`config.mk`:
```
export PLATFORM = asap7
export DESIGN_NAME = moore_seq_gen
export DESIGN_NICKNAME = d
export VERILOG_FILES = /design/src/rtl/moore_seq_gen.sv
export SDC_FILE = /design/constraint.sdc
export NUM_CORES = 1
export LEC_CHECK = 0
export BUFFER_PORTS_ARGS = -buffer_cell BUFx4_ASAP7_75t_R
export CORE_MARGIN = 3
export CORE_UTILIZATION = 52
export CORNER = TC
export DETAILED_ROUTE_END_ITERATION = 12
export PLACE_DENSITY = 0.82
export SLEW_MARGIN = 20
export SYNTH_ARGS = -nofsm -noshare
export SYNTH_HDL_FRONTEND = slang
export SYNTH_SLANG_ARGS = --single-unit
```
`constraint.sdc`:
```
# times in ps, capacitances in fF
create_clock -name clk -period 250 [get_ports clk]
set_clock_uncertainty 20 [all_clocks]
set_input_delay 12.5 -clock clk [delete_from_list [all_inputs] [get_ports clk]]
set_output_delay 12.5 -clock clk [all_outputs]
set_load 0.5 [all_outputs]
```
`src/rtl/moore_seq_gen.sv`:
```
// Serial pattern transmitter: sends PATTERN MSB-first `count` times, each copy
// followed by GAP forced-zero bit times, with a one-cycle done pulse at the end.
module moore_seq_gen #(
  parameter int unsigned       PAT_W   = 5,
  parameter logic [PAT_W-1:0]  PATTERN = 5'b11111,
  parameter int unsigned       GAP     = 1,
  parameter int unsigned       CNT_W   = 8
) (
  input  logic             clk,
  input  logic             reset,
  input  logic             start,
  input  logic [CNT_W-1:0] count,
  input  logic             abort,
  output logic             out,
  output logic             out_valid,
  output logic             busy,
  output logic             done
);

  localparam int unsigned IDX_W = (PAT_W > 1) ? $clog2(PAT_W) : 1;
  localparam int unsigned GAP_W = 4;
  localparam logic [IDX_W-1:0] IDX_LAST = IDX_W'(PAT_W - 1);
  localparam logic [GAP_W-1:0] GAP_LAST = GAP_W'(GAP - 1);

  typedef enum logic [1:0] {
    S_IDLE = 2'd0,
    S_SEND = 2'd1,
    S_GAP  = 2'd2,
    S_DONE = 2'd3
  } state_e;

  state_e           state_q, state_d;
  logic [IDX_W-1:0] idx_q, idx_d;
  logic [CNT_W-1:0] rep_q, rep_d;
  logic [GAP_W-1:0] gap_q, gap_d;
  logic             out_q, out_d;
  logic             valid_q, valid_d;
  logic             busy_q, busy_d;
  logic             done_q, done_d;

  logic [IDX_W-1:0] idx_dec;
  logic             last_rep;

  assign idx_dec  = idx_q - IDX_W'(1);
  // rep_q counts patterns still to finish, including the one in flight
  assign last_rep = (rep_q == CNT_W'(1));

  // State and registered outputs
  always_ff @(posedge clk or negedge reset) begin
    if (!reset) begin
      state_q <= S_IDLE;
      idx_q   <= '0;
      rep_q   <= '0;
      gap_q   <= '0;
      out_q   <= 1'b0;
      valid_q <= 1'b0;
      busy_q  <= 1'b0;
      done_q  <= 1'b0;
    end else begin
      state_q <= state_d;
      idx_q   <= idx_d;
      rep_q   <= rep_d;
      gap_q   <= gap_d;
      out_q   <= out_d;
      valid_q <= valid_d;
      busy_q  <= busy_d;
      done_q  <= done_d;
    end
  end

  // Next state; outputs are decoded from the state being entered
  always_comb begin
    state_d = state_q;
    idx_d   = idx_q;
    rep_d   = rep_q;
    gap_d   = gap_q;
    out_d   = 1'b0;
    valid_d = 1'b0;
    busy_d  = 1'b0;
    done_d  = 1'b0;

    case (state_q)
      S_IDLE: begin
        if (start) begin
          if (count != '0) begin
            state_d = S_SEND;
            rep_d   = count;
            idx_d   = IDX_LAST;
            out_d   = PATTERN[PAT_W-1];
            valid_d = 1'b1;
            busy_d  = 1'b1;
          end else begin
            state_d = S_DONE;
            done_d  = 1'b1;
          end
        end
      end

      S_SEND: begin
        if (abort) begin
          state_d = S_IDLE;
          idx_d   = '0;
          rep_d   = '0;
          gap_d   = '0;
        end else if (idx_q != '0) begin
          idx_d   = idx_dec;
          out_d   = PATTERN[idx_dec];
          valid_d = 1'b1;
          busy_d  = 1'b1;
        end else if (GAP != 0) begin
          state_d = S_GAP;
          rep_d   = rep_q - CNT_W'(1);
          gap_d   = GAP_LAST;
          valid_d = 1'b1;
          busy_d  = 1'b1;
        end else if (last_rep) begin
          state_d = S_DONE;
          rep_d   = '0;
          done_d  = 1'b1;
        end else begin
          rep_d   = rep_q - CNT_W'(1);
          idx_d   = IDX_LAST;
          out_d   = PATTERN[PAT_W-1];
          valid_d = 1'b1;
          busy_d  = 1'b1;
        end
      end

      S_GAP: begin
        if (abort) begin
          state_d = S_IDLE;
          idx_d   = '0;
          rep_d   = '0;
          gap_d   = '0;
        end else if (gap_q != '0) begin
          gap_d   = gap_q - GAP_W'(1);
          valid_d = 1'b1;
          busy_d  = 1'b1;
        end else if (rep_q == '0) begin
          state_d = S_DONE;
          done_d  = 1'b1;
        end else begin
          state_d = S_SEND;
          idx_d   = IDX_LAST;
          out_d   = PATTERN[PAT_W-1];
          valid_d = 1'b1;
          busy_d  = 1'b1;
        end
      end

      S_DONE: begin
        state_d = S_IDLE;
      end

      default: begin
        state_d = S_IDLE;
      end
    endcase
  end

  assign out       = out_q;
  assign out_valid = valid_q;
  assign busy      = busy_q;
  assign done      = done_q;

endmodule

```
# Word-level counts from Yosys, hierarchy flattened

Memory sizes are Yosys's and may differ from the RTL's.
Index checks and enable logic that the tools add are counted.
W data, S select, Z words.

Add/sub/neg operators: 3
Magnitude comparators: 1
Equal/unequal tests: 11
Muxes and demuxes: 46
Reductions and logical operators: 11

Operators by type and width:

| cell                  | number |
|---|---|
| $mux W8               | 5 |
| $pmux W8 S3           | 1 |
| $mux W3               | 7 |
| $mux W1               | 16 |
| $mux W4               | 4 |
| $ne A3 B3 Y1 const B  | 5 |
| $mux W2               | 7 |
| $pmux W3 S3           | 1 |
| $logic_not A8 Y1      | 1 |
| $pmux W2 S4           | 1 |
| $pmux W4 S2           | 1 |
| $reduce_bool A8 Y1    | 1 |
| $sub A8 B1 Y8 const B | 1 |
| $ne A2 B2 Y1 const B  | 3 |
| $pmux W1 S3           | 2 |
| $reduce_and A3 Y1     | 2 |
| $reduce_and A6 Y1     | 1 |
| $reduce_bool A3 Y1    | 2 |
| $reduce_and A5 Y1     | 1 |
| $eq A2 B2 Y1 const B  | 2 |
| $lt A3 B4 Y1 const B  | 1 |
| $reduce_bool A4 Y1    | 1 |
| $sub A4 B1 Y4 const B | 1 |
| $sub A3 B1 Y3 const B | 1 |
| other kinds (4)       | 4 |

Flip-flop bits (word level): 20
Bits in read-only memories: 8
Input bits: 12
Output and inout bits: 4
Word-level logic and storage cells: 80
Memories: 1

Memory list:

| name            | depth | width | rd ports | clocked after Yosys merged registers in | write ports | RTL line | source |
|---|---|---|---|---|---|---|---|
| (no name shown) | 8     | 1     | 1        | 0                                       | 0           | 107      | `out_d = PATTERN[idx_dec];` |

# Logic depth before layout (Yosys ltp)

Gate-level depths: netlist of run 1.

Word-level depth: 6
Mapped depth: 8
Gate-level depth less buffers: 5

# Worst setup path after synthesis of run 1

Ideal clock, no wire load.

Path type: flip-flop to flip-flop
Start point: register idx_q[0]
End point: register rep_q[0]
Setup time: 18.8 ps
Data arrival time: 247.0 ps
Required time: 211.2 ps
Path slack: -35.8 ps
Cell stages (with the launch flop): 8
Path buffers: 2
Clock period less this slack: 285.8 ps
Path through: DFFASRHQNx1 -> AND3x1 -> OR4x2 -> AND3x1 -> BUFx6f -> BUFx12f -> NAND2x2 -> OA21x2

Word-level cells in the longest chain between the ends: 3

Ends and longest elaborated chain:

| what                        | RTL line | source |
|---|---|---|
| start: declaration          | 33       | `logic [IDX_W-1:0] idx_q, idx_d;` |
| start signal: assignment    | 61       | `idx_q <= idx_d;` |
| $reduce_bool A3 Y1          | 105      | `end else if (idx_q != '0) begin` |
| $ne A3 B3 Y1 (no line)      | -        |  |
| $reduce_and A5 Y1 (no line) | -        |  |
| end signal: assignment      | 62       | `rep_q <= rep_d;` |
| end: declaration            | 34       | `logic [CNT_W-1:0] rep_q, rep_d;` |

No other way between the ends.
A chain may end at the register's enable or synchronous reset.

# Worst setup path after layout of run 1

Start point: register state_q[0]
End point: register rep_q[0]

Word-level cells in the longest chain between the ends: 3
Elaborated cells between the ends (all ways): 10
Those cells by class: eq/ne (6); mux (1); reduce/logical (3)

Ends and longest elaborated chain:

| what                                           | RTL line | source |
|---|---|---|
| start: declaration                             | 32       | `state_e state_q, state_d;` |
| start signal: assignment                       | 60       | `state_q <= state_d;` |
| $eq A2 B1 Y1 (tied with other cells)           | 82       | `case (state_q)` |
| $ne A3 B3 Y1 (no line) (tied with other cells) | -        |  |
| $reduce_and A5 Y1 (no line)                    | -        |  |

Several ways; a longest one is shown, not always the timed one.

==> results of run 1 <==
## worst paths after layout
path	to
worst max-delay path	rep_q[0]$_DFFE_PN0P_
worst min-delay path	gap_q[2]$_DFFE_PN0P_
worst max register to register	rep_q[0]$_DFFE_PN0P_
worst min register to register	gap_q[3]$_DFFE_PN0P_
max in group asynchronous	rep_q[0]$_DFFE_PN0P_
min in group clk	rep_q[3]$_DFFE_PN0P_
## state kept, by name, summed over array words and instances, names as in the netlist
register / flops
rep_q: 8
gap_q: 4
idx_q: 3
state_q: 2
busy: 1
done: 1
out: 1
## per-layer routing
metal	global-route usage [%]	share of wire, %
M7	0	0
M3	6.79	49
M6	0	0
M5	1.10	2.4
M4	1.49	11
M2	7.43	37
## logic make-up (layout without fill, tap and decap cells)
family          count (synthesis)  in the layout  synth area share (%)
simple gates                   38             38                  20.0
compound gates                 44             44                  28.0
flops                          20             20                  40.8
buf+inv                        27             89                  9.19
other cells                     1             20                 0.236
xor+xnor                        2              2                  1.73
## power by group through the flow
stage / Sequential, mW / Clock [mW] / Combinational, mW
2_1_floorplan: 0.174 / 0 / 0.308
3_3_place_gp: 0.162 / 0 / 0.415
3_5_place_dp: 0.163 / 0 / 0.422
4_1_cts: 0.160 / 0.0548 / 0.440
5_1_grt: 0.162 / 0.0587 / 0.463
6_report: 0.160 / 0.0542 / 0.445
## worst min-delay path, stage by stage
cell and delay (ps):
BUFx2 13, BUFx2 16, BUFx4 21, BUFx2 45
## cell usage in the layout, fill, tap and decap left out
master | Yosys | final
BUFx3 | 1 | 28
INVx1 | 21 | 20
DFFASRHQNx1 | 20 | 20
TIEHIx1 | 1 | 20
BUFx2 | 2 | 20
BUFx4 | 0 | 15
AND3x1 | 11 | 11
OAI21x1 | 8 | 8
OR3x1 | 7 | 7
AO32x1 | 7 | 7
AO21x1 | 7 | 7
OA21x2 | 6 | 6
AO22x2 | 6 | 6
NAND2x1 | 4 | 4
AOI21x1 | 4 | 4
BUFx6f | 2 | 4
OR4x1 | 3 | 3
NOR2x1 | 3 | 3
OA211x2 | 3 | 3
AND2x2 | 3 | 2
XNOR2x2 | 2 | 2
AND4x2 | 1 | 1
AND5x2 | 1 | 1
AND2x4 | 0 | 1
OR4x2 | 1 | 1
INVx2 | 0 | 1
OR2x2 | 1 | 1
OR3x2 | 1 | 1
AOI211x1 | 1 | 1
AOI221x1 | 1 | 1
AOI22x1 | 1 | 1
NAND2x2 | 1 | 1
AND4x1 | 1 | 1
BUFx8 | 0 | 1
## layout make-up
type | count | share of cell area, %
multi-input cells | 84 | 35.6
flip-flops and latches | 20 | 29.1
repair buffers | 64 | 22.2
well taps | 42 | 4.69
inverters | 21 | 3.58
tie cells | 20 | 3.35
clock buffers | 4 | 1.51
## stage by stage
stage	area, sq um	total power, mW	TNS [ps]	cells
detailed placement	23.9	0.584	-161	230
finish	26.1	0.659	-183	255
floorplan	19.4	0.482	-282	151
global placement	23.9	0.577	-118	230
CTS	25.9	0.655	-183	253
global route	26.1	0.684	-275	255
## timing repair
| action | in CTS | in global routing |
|---|---|---|
| resized for setup | 2 | 0 |
| setup endpoints to repair | 17 | 18 |
| endpoints found under the hold margin | 31 | 1 |
| hold buffers | 16 | 1 |
| setup buffers | 3 | 1 |
| pin swaps | 9 | 2 |
==> metrics.md, run 1 <==
| Metric | Value |
|---|---|
| Status | `finished, violations left` |
| Failing checks | `negative setup slack` |
| Fin crit share | `107%` |
| Reg area | `7.58 sq um` |
| Die Span Y | `about 12 microns` |
| Worst slack at placement | `-13.4 ps` |
| Final setup vio count | `17` |
| CTS H-tree lvls | `1` |
| WP data required | `about 260 ps` |
| Combinational power share | `between 60% and 70%` |
| Hold_ws | `3.01 ps` |
| Antenna cells | `0` |
| Levels on crit path | `6` |
| Worst Setup End Kind | `flop` |
| Unrepaired setup endpoints after global routing | `true` |
| Worst slew pin tran | `~86 ps` |
| Post-route setup slack | `-16.6 ps` |
| Cells after Synth | `between 100 and 150` |
| DRC Markers | `0` |
| Hold Vio Cnt, Final | `0` |
| WL final | `approximately 410 microns` |
| Slew headroom | `73.1%` |
| Crit path from | `state_q[0]$_DFFE_PN0P_` |
| Fin crit period | `roughly 270 ps` |
| Top Ports | `16` |
| Pwr dens | `roughly 25000 mW/mm^2` |
| Post-synth ARST share | `100%` |
| Internal | `0.404 mW` |
| CP peak stage delay | `~66 ps` |
| R2R depth | `6` |
| Final core occ | `around 77%` |
| Footprint of the multi-input gates | `about 9.3 sq um` |
| M3 WL | `around 200 microns` |
| FF+latch count, synth | `20` |
| Fmax | `~3.8 GHz` |
| CTS Sinks | `20` |
| Worst Path Arrival | `roughly 280 ps` |
| Root Driver | `BUFx2` |
| Cell taking the most area after synthesis | `DFFASRHQNx1` |
| Fin nets | `226` |
| Crit-path most repeated cell | `BUFx6f` |
| Vias in the first global route | `about 1500` |
| Initial Util | `between 50% and 60%` |
| Core region area | `around 34 sq um` |
| Switching power | `0.255 mW` |
| DR WL M4 | `around 44 microns` |
| Part of the power in the clock network | `8.2%` |
| Hold Path Class | `in -> async` |
| Global route overflow | `0` |
| CP max FO | `10` |
| Syn Area/Cell | `~0.14 sq um` |
| Static leakage | `about 20 nW` |
| Num rows | `21` |
| Yosys top cell area share | `40.8%` |
| WL/cell | `about 1.6 microns` |
| Share of post-route cells with drive strength above 1 | `~45%` |
| Worst path slowest cell | `DFFASRHQNx1` |
| Reg-to-Reg Start | `state_q[0]$_DFFE_PN0P_` |
| Top cells by area, synth | `DFFASRHQNx1 (41%), AND3x1 (5.2%), OAI21x1 (5.0%)` |
| Ys flop type | `DFFASRHQNx1` |
| Mapped Area | `18.6 sq um` |
| GP Congestion | `roughly 0.5` |
| Post-DR vias/cell | `between 6 and 7` |
| Clock Latency Late Sink | `47 ps` |
| CP cell instances | `BUFx6f -> OR4x2 -> AND3x1 -> BUFx6f -> NAND2x2 -> OA21x2` |
| Worst VDD drop | `~0.0076 V` |
| Largest net degree at the start of global routing | `21` |
| Total number of vias | `~1600` |
| Sw Ratio | `38.7%` |
| Reg2reg setup slack | `-17 ps` |
| GRT Resource Usage Total | `around 3.5%` |
| Most frequent cells after synthesis | `INVx1 (21), DFFASRHQNx1 (20), AND3x1 (11), OAI21x1 (8)` |
| Distinct cell type count after synthesis | `31` |
| First-pass iteration count of the detailed router | `3` |
| Hpwl dp | `~310 microns` |
| Startpoint types | `flop` |
| WP buf/inv | `2` |
| Most frequent cell after synthesis | `INVx1` |
| Reg power frac | `24.3%` |
| Max Cap Viol | `0` |
| Top delay family on crit path | `simple AND/OR/NAND/NOR gates` |
| Port Buffers | `15` |
| Clock transition at path regs | `roughly 34 ps` |
| Synth warn | `1` |
| P&R area growth vs syn | `40.6%` |
| CTS Buf Count | `3` |
| M2 WL | `about 150 microns` |
| Total die area | `roughly 140 sq um` |
| Type of the worst setup path | `reg -> reg` |
| Iter 0 DRT Violations | `between 40 and 50` |
| Die W | `between 10 and 15 microns` |
| Register area share after synthesis | `between 40% and 50%` |
| Antenna-violating nets left | `0` |
| Slew Limit Fails | `0` |
| CTS tree | `done` |
| Bufs on Longest Clock Path | `2` |
| Filler cells | `162` |
| First-pass GRT wire length | `around 680 microns` |
Note: power is estimated with default switching activity, not from simulation.
==> run 2, diff against run 1 <==
--- a/config.mk
+++ b/config.mk
@@ -10,7 +10,7 @@
 export CORE_UTILIZATION = 52
 export CORNER = TC
 export DETAILED_ROUTE_END_ITERATION = 12
-export PLACE_DENSITY = 0.82
+export PLACE_DENSITY = 0.89
 export SLEW_MARGIN = 20
 export SYNTH_ARGS = -nofsm -noshare
 export SYNTH_HDL_FRONTEND = slang
==> metrics.md, run 2 (synthesized netlist as in run 1, its figures left out) <==
| Metric | Value |
|---|---|
| Leading cell type in the layout, fill and taps excluded | `BUFx3` |
| Port Buffers | `15 (unchanged)` |
| Hold_ws | `1.20 ps (-1.81 ps)` |
| Fmax | `3.71 GHz (-1.1%)` |
| Antenna cells | `0 (unchanged)` |
| Fin crit period | `269 ps (+2.83 ps)` |
| Core region area | `33.7 sq um (unchanged)` |
| Most frequent cells in the layout | `BUFx3 (27), DFFASRHQNx1 (20), TIEHIx1 (20), INVx1 (19), BUFx2 (17)` |
| Total number of vias | `1604 (+1.9%)` |
| Top reg by flops | `rep_q` |
| Bufs on Longest Clock Path | `2 (unchanged)` |
| Max Cap Viol | `0 (unchanged)` |
| Hpwl dp | `313 microns (-0.26%)` |
| Hold Path Class | `in -> reg` |
| GP Congestion | `0.492 (+0.47%)` |
| Share of post-route cells with drive strength above 1 | `46.2% (+1.6 points)` |
| Worst slack at placement | `-17.6 ps (-4.24 ps)` |
| Slew Limit Fails | `0 (unchanged)` |
| HP Start | `count[0]` |
| GRT Resource Usage Total | `3.63% (+0.16 points)` |
| Static leakage | `20.3 nW (+0.38%)` |
| CP max FO | `8 (-2)` |
| Root Driver | `BUFx2` |
| Worst Setup End Kind | `flop` |
| Iter 0 DRT Violations | `72 (+57%)` |
| Slew headroom | `73.1% (about the same)` |
| Clock transition at path regs | `34 ps (about the same)` |
| Antenna-violating nets left | `0 (unchanged)` |
| CTS tree | `done` |
| Max FFs per register | `8 (unchanged)` |
| First-pass GRT wire length | `707 microns (+4.6%)` |
| Clock Latency Late Sink | `47 ps (about the same)` |
| Die Span Y | `12.0 microns (unchanged)` |
| R2R depth | `6 (unchanged)` |
| Fin nets | `223 (-1.3%)` |
| Type of the worst setup path | `reg -> reg` |
| Reg2reg setup slack | `-19 ps (-3 ps)` |
| Top Ports | `16 (unchanged)` |
| WL/cell | `1.73 microns (+7.9%)` |
| CTS H-tree lvls | `1 (unchanged)` |
| Worst VDD drop | `0.00832 V (+9.0%)` |
| P&R area growth vs syn | `40.6% (unchanged)` |
| Fin crit share | `108% (+1.1 points)` |
| Worst Path Arrival | `294 ps (+17 ps)` |
| Reg2reg end | `rep_q[6]$_DFFE_PN0P_` |
| Unrepaired setup endpoints after global routing | `true` |
| Final setup vio count | `16 (-1)` |
| First-pass iteration count of the detailed router | `2 (-1)` |
| Regs by FF count | `rep_q: 8 flops, gap_q: 4 flops, idx_q: 3 flops` |
| Global route overflow | `0 (unchanged)` |
| Die W | `12.0 microns (unchanged)` |
| Reg-to-Reg Start | `state_q[0]$_DFFE_PN0P_` |
| CTS Sinks | `20 (unchanged)` |
| Startpoint types | `flop` |
| WL final | `436 microns (+6.6%)` |
| DRC Markers | `0 (unchanged)` |
| Hold depth | `5` |
| CTS Buf Count | `3 (unchanged)` |
| Post-route setup slack | `-19.4 ps (-2.83 ps)` |
| Status | `finished, violations left` |
| Total die area | `143 sq um (unchanged)` |
| WP data required | `275 ps (+14 ps)` |
| Vias in the first global route | `1537 (+2.6%)` |
| Initial Util | `55.1% (unchanged)` |
| Worst slew pin tran | `86.1 ps (-0.0993 ps)` |
| Num rows | `21 (unchanged)` |
| Largest net degree at the start of global routing | `21 (unchanged)` |
| Filler cells | `150 (-7.4%)` |
| Hold Vio Cnt, Final | `0 (unchanged)` |
| Hold Path Sink | `rep_q[0]$_DFFE_PN0P_` |
| Pwr dens | `25800 mW/mm^2 (+2.0%)` |
| Failing checks | `negative setup slack` |
| Post-DR vias/cell | `6.37 (+3.1%)` |
run 2: worst max-delay path: stages, from the launching register on:
cell and delay (ps):
DFFASRHQNx1 87, NAND2x1 33, OA21x2 28, AND3x2 34, BUFx6f 24, OAI21x1 12, AO22x2 27
run 2: what timing repair did:
action	in CTS	in global routing
hold buffers	14	0
gates resized for setup	7	4
hold endpoints to repair	30	0
cloned	0	1
pin swaps	9	5
setup buffers	5	0
endpoints found under the setup margin	16	18
run 2: stage by stage:
| step | setup TNS [ps] | total power, mW | instances | instance area [sq um] | utilization [%] |
|---|---|---|---|---|---|
| global route | -307 | 0.695 | 252 | 26.1 | 77.5 |
| global placement | -124 | 0.567 | 228 | 23.8 | 70.5 |
| CTS | -178 | 0.657 | 251 | 25.9 | 76.8 |
| finish | -215 | 0.673 | 252 | 26.1 | 77.5 |
| floorplan | -282 | 0.482 | 151 | 19.4 | - |
| detailed placement | -164 | 0.576 | 228 | 23.8 | 70.5 |
run 2: layer usage:
metal	track usage [%]	wire length, microns	vias up
M3	7.84	229	102
M5	0.910	10	0
M4	1.47	51	7
M7	0	0	-
M2	7.22	145	887
M1	-	-	608
M6	0	0	0
run 2: final cells by class:
type	instances	area, sq um	area share (%)
multi-input combinational	84	9.43	36.1
inverter	21	0.948	3.63
timing repair buffer	61	5.64	21.6
sequential	20	7.58	29.1
tie	20	0.875	3.35
tap	42	1.22	4.69
clock buffer	4	0.394	1.51
run 2: how the worst max path moves through the flow:
| stage | startpoint | cells past startpoint | endpoint |
|---|---|---|---|
| after floorplan | idx_q[0]$_DFFE_PN0P_ | 7 | rep_q[0]$_DFFE_PN0P_ |
| after global placement | state_q[0]$_DFFE_PN0P_ | 6 | state_q[1]$_DFFE_PN0P_ |
| after detailed placement | state_q[0]$_DFFE_PN0P_ | 6 | gap_q[2]$_DFFE_PN0P_ |
| after CTS | state_q[1]$_DFFE_PN0P_ | 7 | rep_q[5]$_DFFE_PN0P_ |
| after global routing | state_q[0]$_DFFE_PN0P_ | 6 | gap_q[2]$_DFFE_PN0P_ |
| final | state_q[0]$_DFFE_PN0P_ | 6 | rep_q[6]$_DFFE_PN0P_ |
run 2: where the power goes:
group	internal, mW	switching [mW]	total (mW)
Combinational	0.248	0.206	0.455
Sequential	0.136	0.0272	0.163
Clock	0.0258	0.0291	0.0549
==> run 3, diff against run 2 <==
--- a/config.mk
+++ b/config.mk
@@ -6,11 +6,11 @@
 export NUM_CORES = 1
 export LEC_CHECK = 0
 export BUFFER_PORTS_ARGS = -buffer_cell BUFx4_ASAP7_75t_R
-export CORE_MARGIN = 3
 export CORE_UTILIZATION = 52
 export CORNER = TC
 export DETAILED_ROUTE_END_ITERATION = 12
 export PLACE_DENSITY = 0.89
+export SKIP_CTS_REPAIR_TIMING = 1
 export SLEW_MARGIN = 20
 export SYNTH_ARGS = -nofsm -noshare
 export SYNTH_HDL_FRONTEND = slang
==> metrics.md, run 3 (synthesized netlist as in run 1, its figures left out) <==
| Metric | Value |
|---|---|
| Bufs on Longest Clock Path | `2 (unchanged)` |
| Fin crit period | `277 ps (+7.23 ps)` |
| Setup total negative slack | `-374 ps (-160 ps)` |
| Antenna-violating nets left | `0 (unchanged)` |
| Final setup vio count | `20 (+4)` |
| Antenna cells | `0 (unchanged)` |
| Regs by FF count | `rep_q: 8 flops, gap_q: 4 flops, idx_q: 3 flops` |
| Fin crit share | `111% (+2.9 points)` |
| Slew headroom | `73.4% (+0.31 points)` |
| Die W | `7.97 microns (-33%)` |
| Num rows | `21 (unchanged)` |
| Total number of vias | `1597 (-0.44%)` |
| Pwr dens | `25800 mW/mm^2 (about the same)` |
| CTS tree | `done` |
| WP data required | `262 ps (-13 ps)` |
| Worst Path Arrival | `289 ps (-6 ps)` |
| Port Buffers | `15 (unchanged)` |
| Static leakage | `21.4 nW (+5.5%)` |
| GRT M4 Usage | `1.91% (+0.45 points)` |
| Worst VDD drop | `0.00867 V (+4.1%)` |
| Global route overflow | `0 (unchanged)` |
| DRC Markers | `0 (unchanged)` |
| P&R area growth vs syn | `43.4%` |
| CTS Sinks | `20 (unchanged)` |
| Top Usage Layer GRT | `M3` |
| Hpwl dp | `280 microns (-10%)` |
| Iter 0 DRT Violations | `19 (-74%)` |
| Unrepaired setup endpoints after global routing | `true` |
| Fmax | `3.61 GHz (-2.6%)` |
| Hold Vio Cnt, Final | `0 (unchanged)` |
| Total die area | `63.6 sq um (-56%)` |
| Hold_ws | `1.85 ps (+0.651 ps)` |
| Root Driver | `BUFx2` |
| WL final | `399 microns (-8.5%)` |
| Leading cell type in the layout, fill and taps excluded | `BUFx3` |
| Fin nets | `227 (+1.8%)` |
| Most frequent cells in the layout | `BUFx3 (30), DFFASRHQNx1 (20), TIEHIx1 (20), INVx1 (19), BUFx2 (17)` |
| GRT Resource Usage Total | `7.28% (+3.7 points)` |
| Top Ports | `16 (unchanged)` |
| Clock transition at path regs | `36 ps (about the same)` |
| CP max FO | `8 (unchanged)` |
| GP Congestion | `0.503 (+2.2%)` |
| M2 Usage GRT | `15.9% (+8.7 points)` |
| Initial Util | `55.1% (unchanged)` |
| Top reg by flops | `rep_q` |
| Die Span Y | `7.97 microns (-33%)` |
| Max Cap Viol | `0 (unchanged)` |
| Core region area | `33.7 sq um (unchanged)` |
| CTS Buf Count | `3 (unchanged)` |
| CTS H-tree lvls | `1 (unchanged)` |
| M3 Use GR | `16.0% (+8.2 points)` |
| Worst slew pin tran | `85.1 ps (-0.984 ps)` |
| Largest net degree at the start of global routing | `21 (unchanged)` |
| Final instance area | `26.6 sq um (+2.0%)` |
| Share of post-route cells with drive strength above 1 | `46.3% (+0.071 points)` |
| Startpoint types | `flop` |
| Type of the worst setup path | `reg -> reg` |
| WL/cell | `1.56 microns (-9.9%)` |
| Worst Setup End Kind | `flop` |
| Placed cell area | `24.2 sq um (+1.7%)` |
| Max FFs per register | `8 (unchanged)` |
| Failing checks | `negative setup slack` |
| Post-route setup slack | `-26.6 ps (-7.23 ps)` |
| First-pass iteration count of the detailed router | `4 (+2)` |
| Final core occ | `79.0% (+1.5 points)` |
| Slew Limit Fails | `0 (unchanged)` |
| Vias in the first global route | `1342 (-13%)` |
| First-pass GRT wire length | `583 microns (-18%)` |
| Post-DR vias/cell | `6.24 (-2.0%)` |
| Hold Path Class | `in -> async` |
| Clock Latency Late Sink | `47 ps (about the same)` |
| Status | `finished, violations left` |
## run 3: cell count changes in the layout (fill, tap and decap cells not counted), sizes merged
cell / delta
BUF: +4
## run 3: area by class of cell
type                       instances  area [sq um]
tie                               20         0.875
timing repair buffer              65          6.17
sequential                        20          7.58
multi-input combinational         84          9.42
inverter                          21         0.948
clock buffer                       4         0.394
fill                             158          7.07
tap                               42          1.22
## run 3: per-stage QoR
| stage | power (mW) | instances | setup slack (ps) |
|---|---|---|---|
| floorplan | 0.482 | 151 | -35.8 |
| global placement | 0.580 | 232 | -17.3 |
| detailed placement | 0.588 | 232 | -19.1 |
| CTS | 0.642 | 236 | -22.8 |
| global route | 0.707 | 256 | -29.6 |
| finish | 0.686 | 256 | -26.6 |
## run 3: path summary, 6_finish.rpt
| check | start | to | slack [ps] | cells past startpoint |
|---|---|---|---|---|
| worst max-delay path | state_q[1]$_DFFE_PN0P_ | rep_q[4]$_DFFE_PN0P_ | -27 | 7 |
| worst min-delay path | reset | done$_DFF_PN0_ | 2 | 4 |
| worst max register to register | state_q[1]$_DFFE_PN0P_ | rep_q[4]$_DFFE_PN0P_ | -27 | 7 |
| worst min register to register | gap_q[3]$_DFFE_PN0P_ | gap_q[3]$_DFFE_PN0P_ | 43 | 1 |
| max in group asynchronous | reset | state_q[0]$_DFFE_PN0P_ | 182 | 4 |
| min in group clk | abort | idx_q[2]$_DFFE_PN0P_ | 3 | 5 |
## run 3: routing by layer
metal | vias up | routed length, microns
M7 | - | 0
M6 | 0 | 0
M5 | 0 | 3
M4 | 6 | 46
M3 | 133 | 212
M2 | 842 | 135
M1 | 616 | -
## run 3: critical path, stage by stage (launching register included)
cell and delay [ps]:
DFFASRHQNx1 86, BUFx6f 31, AO21x1 22, OA21x2 18, AND3x4 31, BUFx12f 20
OAI21x1 8, AO22x2 22
## run 3: report_power, final
part,switching (mW),internal (mW)
combinational,0.206,0.263
sequential,0.0276,0.136
clock,0.0291,0.0258
